==> src/rtl/vend_ctrl_param.sv <==
// Parametrised coin-vending controller: accumulates credit, dispenses through a
// valid/ready handshake, then pays change or a refund through a second handshake.
module vend_ctrl_param #(
  parameter int unsigned PRICE       = 30,
  parameter int unsigned COIN_A      = 5,
  parameter int unsigned COIN_B      = 10,
  parameter int unsigned COIN_C      = 25,
  parameter int unsigned CREDIT_W    = 6,
  parameter int unsigned TIMEOUT_CYC = 0
) (
  input  logic                clk,
  input  logic                rst_n,
  input  logic [1:0]          in_i,
  input  logic                confirm_i,
  output logic                vend_valid_o,
  input  logic                vend_ready_i,
  output logic                pay_valid_o,
  output logic [CREDIT_W-1:0] pay_amt_o,
  output logic                pay_kind_o,
  input  logic                pay_ready_i,
  output logic [CREDIT_W-1:0] credit_o,
  output logic                busy_o,
  output logic [1:0]          out_o
);

  localparam int unsigned SUM_W = CREDIT_W + 1;
  localparam int unsigned TMR_W = (TIMEOUT_CYC > 1) ? $clog2(TIMEOUT_CYC) : 1;

  localparam logic [1:0] ST_IDLE   = 2'b00;
  localparam logic [1:0] ST_CANCEL = 2'b01;
  localparam logic [1:0] ST_EXACT  = 2'b10;
  localparam logic [1:0] ST_CHANGE = 2'b11;

  typedef enum logic [1:0] {
    S_IDLE,
    S_ACCUM,
    S_VEND,
    S_PAYOUT
  } state_e;

  state_e              state_q, state_d;
  logic [CREDIT_W-1:0] credit_q, credit_d;
  logic [CREDIT_W-1:0] pay_amt_q, pay_amt_d;
  logic                pay_kind_q, pay_kind_d;
  logic                vend_valid_q, vend_valid_d;
  logic                pay_valid_q, pay_valid_d;
  logic                busy_q, busy_d;
  logic [1:0]          out_q, out_d;
  logic [TMR_W-1:0]    timer_q, timer_d;

  logic [SUM_W-1:0]    coin_val;
  logic [SUM_W-1:0]    sum;
  logic                timeout;

  // Sum is one bit wider than credit so the price comparison cannot wrap.
  always_comb begin
    coin_val = '0;
    case (in_i)
      2'b01:   coin_val = SUM_W'(COIN_A);
      2'b10:   coin_val = SUM_W'(COIN_B);
      2'b11:   coin_val = SUM_W'(COIN_C);
      default: coin_val = '0;
    endcase
    sum     = {1'b0, credit_q} + coin_val;
    timeout = (TIMEOUT_CYC != 0) && (state_q == S_ACCUM) && !confirm_i &&
              (timer_q == TMR_W'(TIMEOUT_CYC - 1));
  end

  // Next-state and registered-output logic.
  always_comb begin
    state_d      = state_q;
    credit_d     = credit_q;
    pay_amt_d    = pay_amt_q;
    pay_kind_d   = pay_kind_q;
    vend_valid_d = vend_valid_q;
    pay_valid_d  = pay_valid_q;
    busy_d       = busy_q;
    out_d        = out_q;
    timer_d      = timer_q;

    case (state_q)
      S_IDLE, S_ACCUM: begin
        if (confirm_i && (in_i != 2'b00)) begin
          timer_d = '0;
          if (sum < SUM_W'(PRICE)) begin
            credit_d = CREDIT_W'(sum);
            state_d  = S_ACCUM;
          end else begin
            pay_amt_d    = CREDIT_W'(sum - SUM_W'(PRICE));
            pay_kind_d   = 1'b0;
            credit_d     = '0;
            state_d      = S_VEND;
            vend_valid_d = 1'b1;
            busy_d       = 1'b1;
            out_d        = (sum == SUM_W'(PRICE)) ? ST_EXACT : ST_CHANGE;
          end
        end else if ((confirm_i && (in_i == 2'b00)) || timeout) begin
          timer_d = '0;
          if (credit_q != '0) begin
            pay_amt_d   = credit_q;
            pay_kind_d  = 1'b1;
            credit_d    = '0;
            state_d     = S_PAYOUT;
            pay_valid_d = 1'b1;
            busy_d      = 1'b1;
            out_d       = ST_CANCEL;
          end else begin
            state_d = S_IDLE;
          end
        end else if (state_q == S_ACCUM) begin
          timer_d = timer_q + TMR_W'(1);
        end
      end
      S_VEND: begin
        if (vend_ready_i) begin
          vend_valid_d = 1'b0;
          if (pay_amt_q != '0) begin
            state_d     = S_PAYOUT;
            pay_valid_d = 1'b1;
          end else begin
            state_d = S_IDLE;
            busy_d  = 1'b0;
            out_d   = ST_IDLE;
          end
        end
      end
      S_PAYOUT: begin
        if (pay_ready_i) begin
          pay_valid_d = 1'b0;
          pay_amt_d   = '0;
          state_d     = S_IDLE;
          busy_d      = 1'b0;
          out_d       = ST_IDLE;
        end
      end
      default: state_d = S_IDLE;
    endcase
  end

  always_ff @(posedge clk or negedge rst_n) begin
    if (!rst_n) begin
      state_q      <= S_IDLE;
      credit_q     <= '0;
      pay_amt_q    <= '0;
      pay_kind_q   <= 1'b0;
      vend_valid_q <= 1'b0;
      pay_valid_q  <= 1'b0;
      busy_q       <= 1'b0;
      out_q        <= ST_IDLE;
      timer_q      <= '0;
    end else begin
      state_q      <= state_d;
      credit_q     <= credit_d;
      pay_amt_q    <= pay_amt_d;
      pay_kind_q   <= pay_kind_d;
      vend_valid_q <= vend_valid_d;
      pay_valid_q  <= pay_valid_d;
      busy_q       <= busy_d;
      out_q        <= out_d;
      timer_q      <= timer_d;
    end
  end

  assign vend_valid_o = vend_valid_q;
  assign pay_valid_o  = pay_valid_q;
  assign pay_amt_o    = pay_amt_q;
  assign pay_kind_o   = pay_kind_q;
  assign credit_o     = credit_q;
  assign busy_o       = busy_q;
  assign out_o        = out_q;

endmodule
==> config.mk <==
export PLATFORM = ihp-sg13g2
export DESIGN_NAME = vend_ctrl_param
export DESIGN_NICKNAME = d
export VERILOG_FILES = /design/src/rtl/vend_ctrl_param.sv
export SDC_FILE = /design/constraint.sdc
export NUM_CORES = 1
export LEC_CHECK = 0
export BUFFER_PORTS_ARGS = -buffer_cell sg13g2_buf_2
export CAP_MARGIN = 20
export CORE_MARGIN = 18
export CORE_UTILIZATION = 25
export DETAILED_ROUTE_END_ITERATION = 8
export GPL_ROUTABILITY_DRIVEN = 0
export HOLD_SLACK_MARGIN = 0.15
export PLACE_DENSITY = 0.45
export SETUP_SLACK_MARGIN = 0.15
export SLEW_MARGIN = 20
export SYNTH_ARGS = -nofsm -noshare
export SYNTH_HDL_FRONTEND = slang
export SYNTH_SLANG_ARGS = --single-unit
==> constraint.sdc <==
create_clock -name clk -period 2.4 [get_ports clk]
set_clock_uncertainty 0.05 [all_clocks]
set_input_delay 0 -clock clk [delete_from_list [all_inputs] [get_ports clk]]
set_output_delay 0 -clock clk [all_outputs]
set_load 0.005 [all_outputs]
==> Yosys cells after proc, flatten, opt, wreduce, memory -nomap -nowiden <==
Cells that the tools add are included.
{ "totals": {"ff_bits": 20, "word_cells": 94, "input_bits": 7} }
{ "classes": {"addsub": 2, "muxes": 44, "magnitude_cmp": 1, "n_eq_ne": 20, "reduce_logical": 19} }
{ "ops": {"columns": ["op", "n"], "rows": [
  ["$mux 6", 9],
  ["$mux 2", 13],
  ["$ne 2x2->1 const B", 10],
  ["$mux 1", 15],
  ["$pmux 5 s3", 1],
  ["$pmux 2 s3", 2],
  ["$pmux 6 s2", 1],
  ["$reduce_and 6->1", 2],
  ["$reduce_bool 6->1", 2],
  ["$reduce_bool 2->1", 5],
  ["$ne 3x3->1 const B", 3],
  ["$eq 2x2->1 const B", 4],
  ["$reduce_and 4->1", 2],
  ["$add 6x5->7", 1],
  ["$eq 7x5->1 const B", 1],
  ["$lt 7x5->1 const B", 1],
  ["$pmux 1 s3", 2],
  ["$reduce_and 3->1", 2],
  ["$sub 6x5->6 const B", 1],
  ["$reduce_and 5->1", 1],
  ["$eq 2x1->1 const B", 2],
  ["$logic_not 2->1", 2],
  ["$logic_and 1x1->1", 2],
  ["$pmux 1 s2", 1],
  ["$reduce_or 2->1", 1]
]} }

==> Longest topological paths before layout <==
Gate-level depths: netlist of the first run.
{ "logic_depth": {"ltp_word": 8, "depth_mapped": 9, "mapped_depth_nobuf": 6} }

==> Worst setup path after synthesis of the first run <==
OpenSTA, ideal clock, no wires.
{ "synth_timing": {"path_kind": "reg2reg", "from": "reg credit_q[1] (netlist: credit_o[1])", "to": "reg pay_amt_q[0] (netlist: pay_amt_o[0])", "path_slack_ns": 1.169, "path_stages_with_launch": 10, "period_less_slack_ns": 1.231, "n_path_buf": 3, "required_time_ns": 2.228, "arrival_ns": 1.059, "path_cell_list": "dfrbpq_1 > buf_8 > o21ai_1 > a21oi_1 > nor2b_1 > and3_1 > buf_4 > a21o_1 > buf_4 > mux2_1"} }
{ "synth_via": {"elab_chain_cells": 4, "word_cells_on_any_way": 6, "classes_between": "add/sub (1); order compare (1); eq/ne (2); reduce/logical (2)"} }
{ "synth_lines": {"columns": ["element", "line_no", "rtl"], "rows": [
  ["start: declaration", "42", "logic [CREDIT_W-1:0] credit_q, credit_d;"],
  ["start signal: assignment", "153", "credit_q <= credit_d;"],
  ["$add 6x5->7", "64", "sum = {1'b0, credit_q} + coin_val;"],
  ["$lt 7x5->1", "85", "if (sum < SUM_W'(PRICE)) begin"],
  ["$ne 3x3->1 (no line)", null, null],
  ["$reduce_and 5->1 (no line) (*)", null, null],
  ["end signal: assignment", "154", "pay_amt_q <= pay_amt_d;"],
  ["end: declaration", "43", "logic [CREDIT_W-1:0] pay_amt_q, pay_amt_d;"]
]} }
Every way passes the cells marked *; elsewhere a longest branch is shown, timed or not.
A chain may end at the register's enable or synchronous reset.

==> Final worst setup path of the first run <==
{ "layout_timing": {"from": "in in_i[0]", "to": "reg pay_amt_q[1] (netlist: pay_amt_o[1])"} }
{ "layout_via": {"elab_chain_cells": 7, "word_cells_on_any_way": 18, "classes_between": "add/sub (2); order compare (1); eq/ne (6); mux (4); reduce/logical (5)"} }
{ "layout_lines": {"columns": ["element", "line_no", "rtl"], "rows": [
  ["start: declaration", "13", "input logic [1:0] in_i,"],
  ["$eq 2x2->1 / $eq 2x1->1 (equally long branches)", "58", "case (in_i)"],
  ["$pmux 5 s3", "58", null],
  ["$add 6x5->7", "64", null],
  ["$sub 6x5->6", "89", "pay_amt_d = CREDIT_W'(sum - SUM_W'(PRICE));"],
  ["$mux 6", "85", null],
  ["$mux 6", "83", "if (confirm_i && (in_i != 2'b00)) begin"],
  ["$pmux 6 s2", "81", "case (state_q)"]
]} }
Several ways; a longest one is shown, not always the timed one. The select of a mux whose other input is x is not followed.

==> impl_results.md, run 1 <==
- Metal4 track demand over resource: 0
- Clock tree root buffer cell: sg13g2_buf_4
- Most area-hungry cell type in the Yosys netlist: sg13g2_dfrbpq_1
- Final worst-path setup slack: 799 ps
- Share of the clock period used by the worst path after layout: 0.667
- Remaining global-route overflow: 0
- Critical Path Source: in_i[0]
- Overall power after layout: 1.43 mW
- Delay of the slowest cell on the worst path: 350 ps
- Most instantiated cells after synthesis: sg13g2_a21oi_1, sg13g2_o21ai_1, sg13g2_dfrbpq_1
- Remaining routing DRC violations: 0
- H-tree levels: 2
- Vias per Instance: 6.46
- Total Die Area: 18900 um^2
- Die Ht: 138 um
- Cell count after placement: 202
- Final Net Count: 222
- Share of layout cells above drive strength 1: 0.159
- Netlist cell types: 32
- Metal2 track demand over resource: 0.0976
- Critical R2R Launch: credit_o[2]
- DR iter-0 viols: 92
- Internal power contribution: 958 uW
- Startpoint types: primary input
- Final-report setup violation count: 0
- Worst hold-check path type: primary input to flop
- Global routing Metal3 resource utilization: 0.0712
- Number of global-route vias before repair: 1422
- Largest net degree at the start of global routing: 9
- Clock slew seen by the registers of the worst setup and hold paths: 40 ps
- Top-count cell post-synth: sg13g2_a21oi_1
- Area after DPL: 2680 um^2
- Worst hold path startpoint: in_i[1]
- Total area of multi-input combinational cells: 1370 um^2
- Fin Hold WS: 171 ps
- Effective utilization at floorplan: 0.259
- Area Growth Syn to Fin: 10.8%
- Clk sink count: 19
- Clk pwr share: 0.104
- Actual transition at the worst max-transition pin: 388 ps
- Critical Path End: pay_amt_o[1]
- Total area of sequential cells: 931 um^2
- Share of the core filled with cells in the final layout: 0.287
- Cell area power density: 502 nW/um^2
- Critical R2R Capture: out_o[0]
- Setup Crit Path Kind: primary input to flop
- Detailed-route via count: 1383
- Setup total negative slack: 0 ps
- Worst path slowest cell: sg13g2_dlygate4sd3_1
- Initial antenna violation count: 0
- Fillers: 712
- Post-Syn Area: 2580 um^2
- Min Tclk post-route: 1600 ps
- CTS tree: built
- Reg2reg path depth: 9
- Resized cells post-CTS: 0
- Count of buffer and inverter cells on the critical path: 3
- Unrepaired setup endpoints after global routing: false
- Mean routed wirelength per cell: 26.1 um
- Final Hold Viols: 0
- Logic gate share of total power: 0.425
- Cell family with the largest share of critical-path delay: buffers and inverters
- Crit Path Max Fanout: 8
- Fmax: 0.625 GHz
- Proportion of power drawn by flip-flops and latches: 0.471
- Run status: completed
- Pre-antenna DRT Iters: 4
- Synth top area cells: sg13g2_dfrbpq_1, sg13g2_a21oi_1, sg13g2_o21ai_1, sg13g2_mux2_1, sg13g2_buf_8
- Category of the worst setup path capture point: flop
- Antenna cell count: 0
- Register-to-register path setup slack: 820 ps
- Mapped Avg Cell Area: 14.3 um^2
- Number of buffers added on ports: 23
- Reported max-cap violation count: 0
- Wire length of the first global-routing pass: 8940 um
- Worst EP arrival: 1620 ps
- Number of placement rows: 26
- Cell count along the critical path: 9
- Core Region: 9950 um^2
- Yosys reg bits: 19
- Pre-CTS setup slack: 801 ps
- Number of tap cells added at floorplan: 0
- Number of buffers between clock root and the deepest sink: 2
- Sequential-to-total area share from yosys stat: 0.361
- Final HPWL DP: 4400 um
- Max_slew headroom: 0.845
- Switching fraction of total power: 0.332
- Switching pwr: 476 uW
- Area of all placed cells without fillers: 2860 um^2
- Leak: 450 nW
- Top-area cell type share of the netlist area: 0.361
- Synth warnings: 1
- Net count after synthesis: 187
- Number of slew-limit violations in the final report: 0
- Overall die width: 138 um
- TritonCTS Buffers: 5
- Total routing resource utilization after global routing: 0.0414
- Post-DRT Antenna Nets: 0
- Crit-path cells: dlygate4sd3_1 > buf_2 > buf_1 > nor2b_2 > a22oi_1 > nand2_2 > and3_1 > a21o_1 > mux2_1
- Main flop type after synthesis: sg13g2_dfrbpq_1
- Busiest metal layer after global routing: Metal2
- Required arrival time at the worst endpoint: 2420 ps
- Skew-Pair Late Insertion Delay: 190 ps
- Worst IR drop on VDD: 0.00223 V
- I/O pin count: 25
- Number of cells in the finished layout apart from fillers: 214
- Max-fanout violation count: 0
- Number of instances in the synthesized netlist: 180
- Final wirelength: 5590 um
[layout make-up]
type,instances,area share
flip-flops and latches,19,0.326
clock inverters,1,0.00190
repair buffers,44,0.145
inverters,10,0.0190
clock buffers,5,0.0254
multi-input cells,134,0.480
tie cells,1,0.00254
[power by group through the flow]
stage	Sequential [mW]	Combinational [mW]	Clock, mW
3_5_place_dp	0.684	0.603	0
3_3_place_gp	0.686	0.615	0
2_1_floorplan	0.663	0.467	0
6_report	0.675	0.610	0.149
5_1_grt	0.693	0.693	0.171
4_1_cts	0.679	0.621	0.155
[metal layers]
layer / routed length, um / vias to the layer above / share of wire
Metal5: 0 / - / 0
Metal3: 2680 / 36 / 0.48
Metal2: 2660 / 633 / 0.48
Metal4: 245 / 0 / 0.044
Metal1: - / 714 / -
[registers in the layout, summed over array words and instances (netlist names)]
signal / count
out_o: 2
pay_valid_o: 1
state_q: 2
credit_o: 5
busy_o: 1
pay_kind_o: 1
pay_amt_o: 6
vend_valid_o: 1
[what timing repair did]
| item | CTS | global route |
|---|---|---|
| hold endpoints to repair | 15 | 0 |
| setup buffers | 0 | 0 |
| hold buffers | 6 | 0 |
| endpoints found under the setup margin | 0 | 0 |
[worst min-delay path, cell delays in order]
cell            delay [ps]
sg13g2_buf_2            90
sg13g2_a22oi_1         120
sg13g2_a21oi_1         100
sg13g2_o21ai_1          60
[worst min-delay path by stage]
stage | endpoint | depth (start not counted) | slack, ps
floorplan | busy_o | 0 | 50
global placement | out_o[1] | 1 | 190
detailed placement | busy_o | 1 | 190
CTS | credit_o[3] | 4 | 180
global route | credit_o[3] | 4 | 190
finish | credit_o[3] | 4 | 170
[cell families after synthesis]
logic type | after synthesis | share of synthesized area
other cells | 1 | 0.00281
flops | 19 | 0.361
buf+inv | 26 | 0.104
compound gates | 63 | 0.245
simple gates | 59 | 0.212
xor+xnor | 6 | 0.0338
mux | 6 | 0.0422
[cell usage in the layout, fill, tap and decap left out, types with 2 or more instances in the layout]
cell | netlist | routed
sg13g2_a21o_1 | 6 | 6
sg13g2_a21oi_1 | 26 | 26
sg13g2_a221oi_1 | 4 | 4
sg13g2_a22oi_1 | 6 | 6
sg13g2_and2_1 | 3 | 3
sg13g2_buf_1 | 6 | 15
sg13g2_buf_2 | 2 | 23
sg13g2_buf_4 | 4 | 5
sg13g2_dfrbpq_1 | 19 | 19
sg13g2_dlygate4sd3_1 | 0 | 6
sg13g2_inv_1 | 10 | 11
sg13g2_mux2_1 | 6 | 6
sg13g2_nand2_1 | 11 | 11
sg13g2_nand2b_1 | 3 | 3
sg13g2_nand3_1 | 5 | 5
sg13g2_nand4_1 | 2 | 2
sg13g2_nor2_1 | 8 | 8
sg13g2_nor2b_1 | 8 | 8
sg13g2_nor2b_2 | 2 | 2
sg13g2_nor3_1 | 7 | 7
sg13g2_o21ai_1 | 20 | 20
sg13g2_or3_1 | 4 | 4
sg13g2_xnor2_1 | 4 | 4
sg13g2_xor2_1 | 2 | 2
Power figures use the tool's default switching activity.
==> run 2, diff against run 1 <==
==> constraint.sdc (replaced) <==
create_clock -name clk -period 1.5 [get_ports clk]
set_clock_uncertainty 0.05 [all_clocks]
set_input_delay 0 -clock clk [delete_from_list [all_inputs] [get_ports clk]]
set_output_delay 0 -clock clk [all_outputs]
set_load 0.005 [all_outputs]
==> impl_results.md, run 2 (same netlist as run 1, synthesis figures left out) <==
- Number of buffers added on ports: 23
- Number of slew-limit violations in the final report: 0
- CTS tree: built
- Mean routed wirelength per cell: 24.0 um
- Antenna cell count: 0
- Initial antenna violation count: 0
- Max_slew headroom: 0.912
- Number of buffers between clock root and the deepest sink: 2
- Effective utilization at floorplan: 0.259
- Final Net Count: 253
- Final Hold Viols: 0
- Clk sink count: 19
- Worst IR drop on VDD: 0.00520 V
- Share of the clock period used by the worst path after layout: 0.849
- Clock tree root buffer cell: sg13g2_buf_4
- Final HPWL DP: 4620 um
- Number of tap cells added at floorplan: 0
- Remaining routing DRC violations: 0
- Setup Crit Path Kind: flop to flop
- Wire length of the first global-routing pass: 9350 um
- Worst path slowest cell: sg13g2_dfrbpq_2
- Number of global-route vias before repair: 1499
- Fmax: 0.785 GHz
- DR iter-0 viols: 92
- Vias per Instance: 5.80
- Largest net degree at the start of global routing: 9
- TritonCTS Buffers: 5
- Max FFs per register: 6
- Area Growth Syn to Fin: 22.3%
- Final wirelength: 5880 um
- Run status: completed
- Reported max-cap violation count: 0
- I/O pin count: 25
- Actual transition at the worst max-transition pin: 222 ps
- Crit-path cells: buf_2 > nor2b_2 > a22oi_1 > o21ai_1 > xnor2_1 > nand4_1 > a21o_1
- Total routing resource utilization after global routing: 0.0435
- Category of the worst setup path capture point: flop
- Count of buffer and inverter cells on the critical path: 1
- Total Die Area: 18900 um^2
- H-tree levels: 2
- Final-report setup violation count: 0
- Die Ht: 138 um
- Startpoint types: flop
- Setup total negative slack: 0 ps
- Number of placement rows: 26
- Overall die width: 138 um
- Worst hold-check path type: primary input to flop
- Most common cell after layout, fill and taps aside: sg13g2_buf_1
- Clock slew seen by the registers of the worst setup and hold paths: 40 ps
- Wire length on Metal4: 66 um
- Detailed-route via count: 1421
- Share of layout cells above drive strength 1: 0.208
- Share of the core filled with cells in the final layout: 0.317
- Unrepaired setup endpoints after global routing: false
- Delay of the slowest cell on the worst path: 210 ps
- Max-fanout violation count: 0
- Min Tclk post-route: 1270 ps
- Pre-antenna DRT Iters: 4
- Sum of routed wire segments on Metal2: 3080 um
- Number of cells in the finished layout apart from fillers: 245
- Remaining global-route overflow: 0
- Cell family with the largest share of critical-path delay: compound AO/OA/AOI/OAI gates
- Post-DRT Antenna Nets: 0
- Worst EP arrival: 1300 ps
- Crit Path Max Fanout: 7
- Required arrival time at the worst endpoint: 1530 ps
- Cell area power density: 781 nW/um^2
- Top library cells by usage in the layout, fill and taps aside: sg13g2_buf_1, sg13g2_buf_2, sg13g2_a21oi_1
- Leak: 431 nW
- Skew-Pair Late Insertion Delay: 190 ps
- Detail Route Metal3 WL: 2730 um
- Cell count after placement: 213
- Core Region: 9950 um^2
run 2: per-stage QoR:
stage,total power [mW],hold slack [ps],setup WS [ps],area (um^2)
2_1_floorplan,1.81,47.0,269,2580
3_3_place_gp,2.11,173,97.5,2770
3_5_place_dp,2.09,171,53.9,2770
4_1_cts,2.35,188,156,2960
5_1_grt,2.66,218,120,3160
6_report,2.46,191,227,3160
run 2: path summary, 6_finish.rpt:
check | from | endpoint | slack [ps] | cells after the start
worst max register to register | credit_o[3] | out_o[0] | 230 | 7
worst min-delay path | in_i[0] | credit_o[1] | 190 | 5
max in group asynchronous | rst_n | credit_o[1] | 780 | 3
worst min register to register | vend_valid_o | vend_valid_o | 250 | 2
worst max-delay path | credit_o[3] | out_o[0] | 230 | 7
min in group asynchronous | rst_n | state_q[1] | 340 | 2
run 2: final cells by class:
type / count / area, um^2
Fill cell: 715 / 6800
Multi-Input combinational cell: 134 / 1390
Sequential cell: 19 / 938
Timing Repair Buffer: 75 / 691
Clock buffer: 5 / 72.6
Inverter: 10 / 54.4
Tie cell: 1 / 7.26
Clock inverter: 1 / 5.44
run 2: power breakdown:
group          internal (mW)  switching (mW)
Clock                  0.124           0.115
Sequential             0.976           0.132
Combinational          0.563           0.552
Total                   1.66           0.799
run 2: timing repair:
item                                    CTS  global route
endpoints found under the hold margin    12             0
hold buffers                              6             0
gates resized for setup                   3            13
endpoints found under the setup margin    4            12
pin swaps                                 2             7
setup buffers                             1            19
run 2: worst reg2reg max path: stages (launching register included):
cell and delay [ps]:
sg13g2_dfrbpq_2 210, sg13g2_buf_2 110, sg13g2_nor2b_2 120, sg13g2_a22oi_1 80, sg13g2_o21ai_1 140, sg13g2_xnor2_1 120, sg13g2_nand4_1 170, sg13g2_a21o_1 150
run 2: routing by layer:
metal / part of all wire / vias to the layer above / global-route usage
Metal4: 0.011 / 2 / 0
Metal3: 0.46 / 20 / 0.0740
Metal5: 0.00034 / - / 0
Metal1: - / 773 / -
Metal2: 0.52 / 626 / 0.104
==> run 3, diff against run 2 <==
--- a/config.mk
+++ b/config.mk
@@ -5,6 +5,7 @@
 export SDC_FILE = /design/constraint.sdc
 export NUM_CORES = 1
 export LEC_CHECK = 0
+export ABC_AREA = 1
 export BUFFER_PORTS_ARGS = -buffer_cell sg13g2_buf_2
 export CAP_MARGIN = 20
 export CORE_MARGIN = 18
@@ -12,7 +13,7 @@
 export DETAILED_ROUTE_END_ITERATION = 8
 export GPL_ROUTABILITY_DRIVEN = 0
 export HOLD_SLACK_MARGIN = 0.15
-export PLACE_DENSITY = 0.45
+export PLACE_DENSITY = 0.46
 export SETUP_SLACK_MARGIN = 0.15
 export SLEW_MARGIN = 20
 export SYNTH_ARGS = -nofsm -noshare
==> constraint.sdc (replaced) <==
create_clock -name clk -period 1.3 [get_ports clk]
set_clock_uncertainty 0.05 [all_clocks]
set_input_delay 0 -clock clk [delete_from_list [all_inputs] [get_ports clk]]
set_output_delay 0 -clock clk [all_outputs]
set_load 0.005 [all_outputs]
==> impl_results.md, run 3 <==
- Share of the clock period used by the worst path after layout: 1.07
- Number of slew-limit violations in the final report: 0
- Overall die width: 129 um
- H-tree levels: 2
- Startpoint types: flop
- Net count after synthesis: 175
- Violations in the final reports: setup timing
- Final-report setup violation count: 17
- Run status: finished with violations
- Number of global-route vias before repair: 1314
- Top-count cell post-synth: sg13g2_nand2_1
- Clock slew seen by the registers of the worst setup and hold paths: 40 ps
- Setup Crit Path Kind: flop to flop
- Wire length of the first global-routing pass: 7610 um
- Most instantiated cells after synthesis: sg13g2_nand2_1, sg13g2_dfrbpq_1, sg13g2_inv_1, sg13g2_o21ai_1
- DR iter-0 viols: 63
- Min Tclk post-route: 1400 ps
- Leak: 347 nW
- Delay of the slowest cell on the worst path: 210 ps
- Initial antenna violation count: 0
- Most prevalent standard cell on the critical path: sg13g2_buf_1
- Max FFs per register: 6
- Proportion of power drawn by flip-flops and latches: 0.441
- Worst EP arrival: 1420 ps
- Clk pwr share: 0.102
- Clock tree root buffer cell: sg13g2_buf_4
- Post-DRT Antenna Nets: 0
- Total routing resource utilization after global routing: 0.0416
- Post-Syn Area: 2170 um^2
- Final Hold Viols: 0
- Number of buffers added on ports: 23
- Top library cells by usage in the layout, fill and taps aside: sg13g2_buf_1, sg13g2_nand2_1, sg13g2_buf_2
- Number of instances in the synthesized netlist: 168
- Clk sink count: 19
- Fmax: 0.716 GHz
- Worst IR drop on VDD: 0.00394 V
- Number of cells in the finished layout apart from fillers: 250
- Vias per Instance: 5.32
- Pre-antenna DRT Iters: 4
- Cell area power density: 934 nW/um^2
- Skew-Pair Late Insertion Delay: 190 ps
- Synth top area cells: sg13g2_dfrbpq_1, sg13g2_nand2_1, sg13g2_o21ai_1, sg13g2_nand3_1, sg13g2_inv_1
- Sequential-to-total area share from yosys stat: 0.429
- Most area-hungry cell type in the Yosys netlist: sg13g2_dfrbpq_1
- Critical R2R Launch: credit_o[2]
- Netlist cell types: 26
- Die Ht: 129 um
- Overall power after layout: 2.83 mW
- Mapped Avg Cell Area: 12.9 um^2
- CTS tree: built
- Final Net Count: 257
- Yosys reg bits: 19
- Crit Path Max Fanout: 4
- Remaining routing DRC violations: 0
- Required arrival time at the worst endpoint: 1320 ps
- Largest net degree at the start of global routing: 9
- Share of layout cells above drive strength 1: 0.276
- Category of the worst setup path capture point: flop
- Worst hold-check path type: primary input to flop
- Internal power contribution: 1.90 mW
- Worst hold path startpoint: confirm_i
- Number of buffers between clock root and the deepest sink: 2
- Cell count after placement: 224
- Reported max-cap violation count: 0
- Total Die Area: 16700 um^2
- Number of placement rows: 24
- Final HPWL DP: 3940 um
- Switching pwr: 930 uW
- Area Growth Syn to Fin: 39.3%
- Crit-path cells: xnor2_1 > nand2_2 > nand3_1 > nand3_1 > buf_1 > buf_1 > buf_1 > buf_1 > buf_1 > nand4_1 > nand2_1 > a21oi_2
- Antenna cell count: 0
- Mean routed wirelength per cell: 19.9 um
- Switching fraction of total power: 0.329
- Main flop type after synthesis: sg13g2_dfrbpq_1
- Detailed-route via count: 1331
- Fin Hold WS: 132 ps
- TritonCTS Buffers: 5
- Final wirelength: 4970 um
- Number of tap cells added at floorplan: 0
- Max-fanout violation count: 0
- Unrepaired setup endpoints after global routing: true
- Top-area cell type share of the netlist area: 0.429
- Max_slew headroom: 0.912
- Most common cell after layout, fill and taps aside: sg13g2_buf_1
- Critical Path Source: credit_o[2]
- I/O pin count: 25
- Pre-CTS setup slack: -113 ps
- Core Region: 8400 um^2
- Worst path slowest cell: sg13g2_dfrbpq_2
- Logic gate share of total power: 0.457
- Effective utilization at floorplan: 0.258
- Final worst-path setup slack: -96.7 ps
- Actual transition at the worst max-transition pin: 220 ps
- Synth warnings: 1
- Remaining global-route overflow: 0
==> run 3: changes by cell type in the layout (fill, tap and decap cells not counted), moves of 5 or more <==
cell / previous run / this run
sg13g2_nand2_2: 2 / 15
sg13g2_inv_1: 11 / 18
sg13g2_nand2_1: 10 / 31
sg13g2_nor2_2: 0 / 8
sg13g2_nand3_1: 5 / 13
sg13g2_buf_1: 37 / 47
sg13g2_a22oi_1: 6 / 1
sg13g2_nor3_1: 7 / 1
sg13g2_mux2_1: 6 / 0
sg13g2_a21oi_1: 26 / 6
==> run 3: layout make-up <==
cell class,count,area [um^2]
Clock buffer,6,79.8
Clock inverter,1,5.44
Fill cell,586,5380
Inverter,22,143
Multi-Input combinational cell,123,1160
Sequential cell,19,936
Tie cell,1,7.26
Timing Repair Buffer,78,697
==> run 3: metrics by stage <==
step / utilization / setup TNS (ps) / cell area [um^2]
after floorplan: - / -80.6 / 2190
final: 0.360 / -762 / 3030
after CTS: 0.344 / -464 / 2890
after global placement: 0.316 / -163 / 2650
after detailed placement: 0.316 / -713 / 2650
after global routing: 0.360 / -2750 / 3030
==> run 3: repair_timing <==
| action | 4_1_cts | 5_1_grt |
|---|---|---|
| pin swaps | 10 | 9 |
| hold buffers | 3 | 1 |
| setup endpoints to repair | 18 | 19 |
| hold endpoints to repair | 15 | 2 |
| setup buffers | 9 | 6 |
| resized for setup | 12 | 14 |
==> run 3: logic make-up (layout without fill, tap and decap cells) <==
kind of cell    Yosys count  in the layout  synth area share
simple gates             90             90             0.343
compound gates           28             28             0.119
buf+inv                  25            107            0.0727
flops                    19             19             0.429
xor+xnor                  5              5            0.0334
other cells               1              1           0.00334
==> run 3: metal layers <==
layer / track usage / routed length [um]
Metal5: 0 / 0
Metal4: 0 / 74
Metal3: 0.0695 / 2200
Metal2: 0.100 / 2700
==> run 3: worst paths after layout <==
check	end	slack (ps)	cells after the start
max reg2reg	vend_valid_o	-100	12
min reg2reg	busy_o	230	2
max	vend_valid_o	-100	12
min	credit_o[4]	130	5
max in group asynchronous	pay_amt_o[3]	540	3
min in group asynchronous	out_o[0]	360	2
==> run 3: worst max-delay path: cells and delay by family (launching register included) <==
kind | cells | cell delay, ps
compound gates | 1 | 50
simple gates | 5 | 460
flops | 1 | 210
buf+inv | 5 | 370
xor+xnor | 1 | 130
==> run 3: power by group through the flow <==
stage	clock, mW	sequential [mW]	combinational [mW]
3_3_place_gp	0	1.24	1.12
3_5_place_dp	0	1.24	1.11
6_report	0.288	1.25	1.29
2_1_floorplan	0	1.23	0.626
4_1_cts	0.300	1.24	1.17
5_1_grt	0.322	1.27	1.45
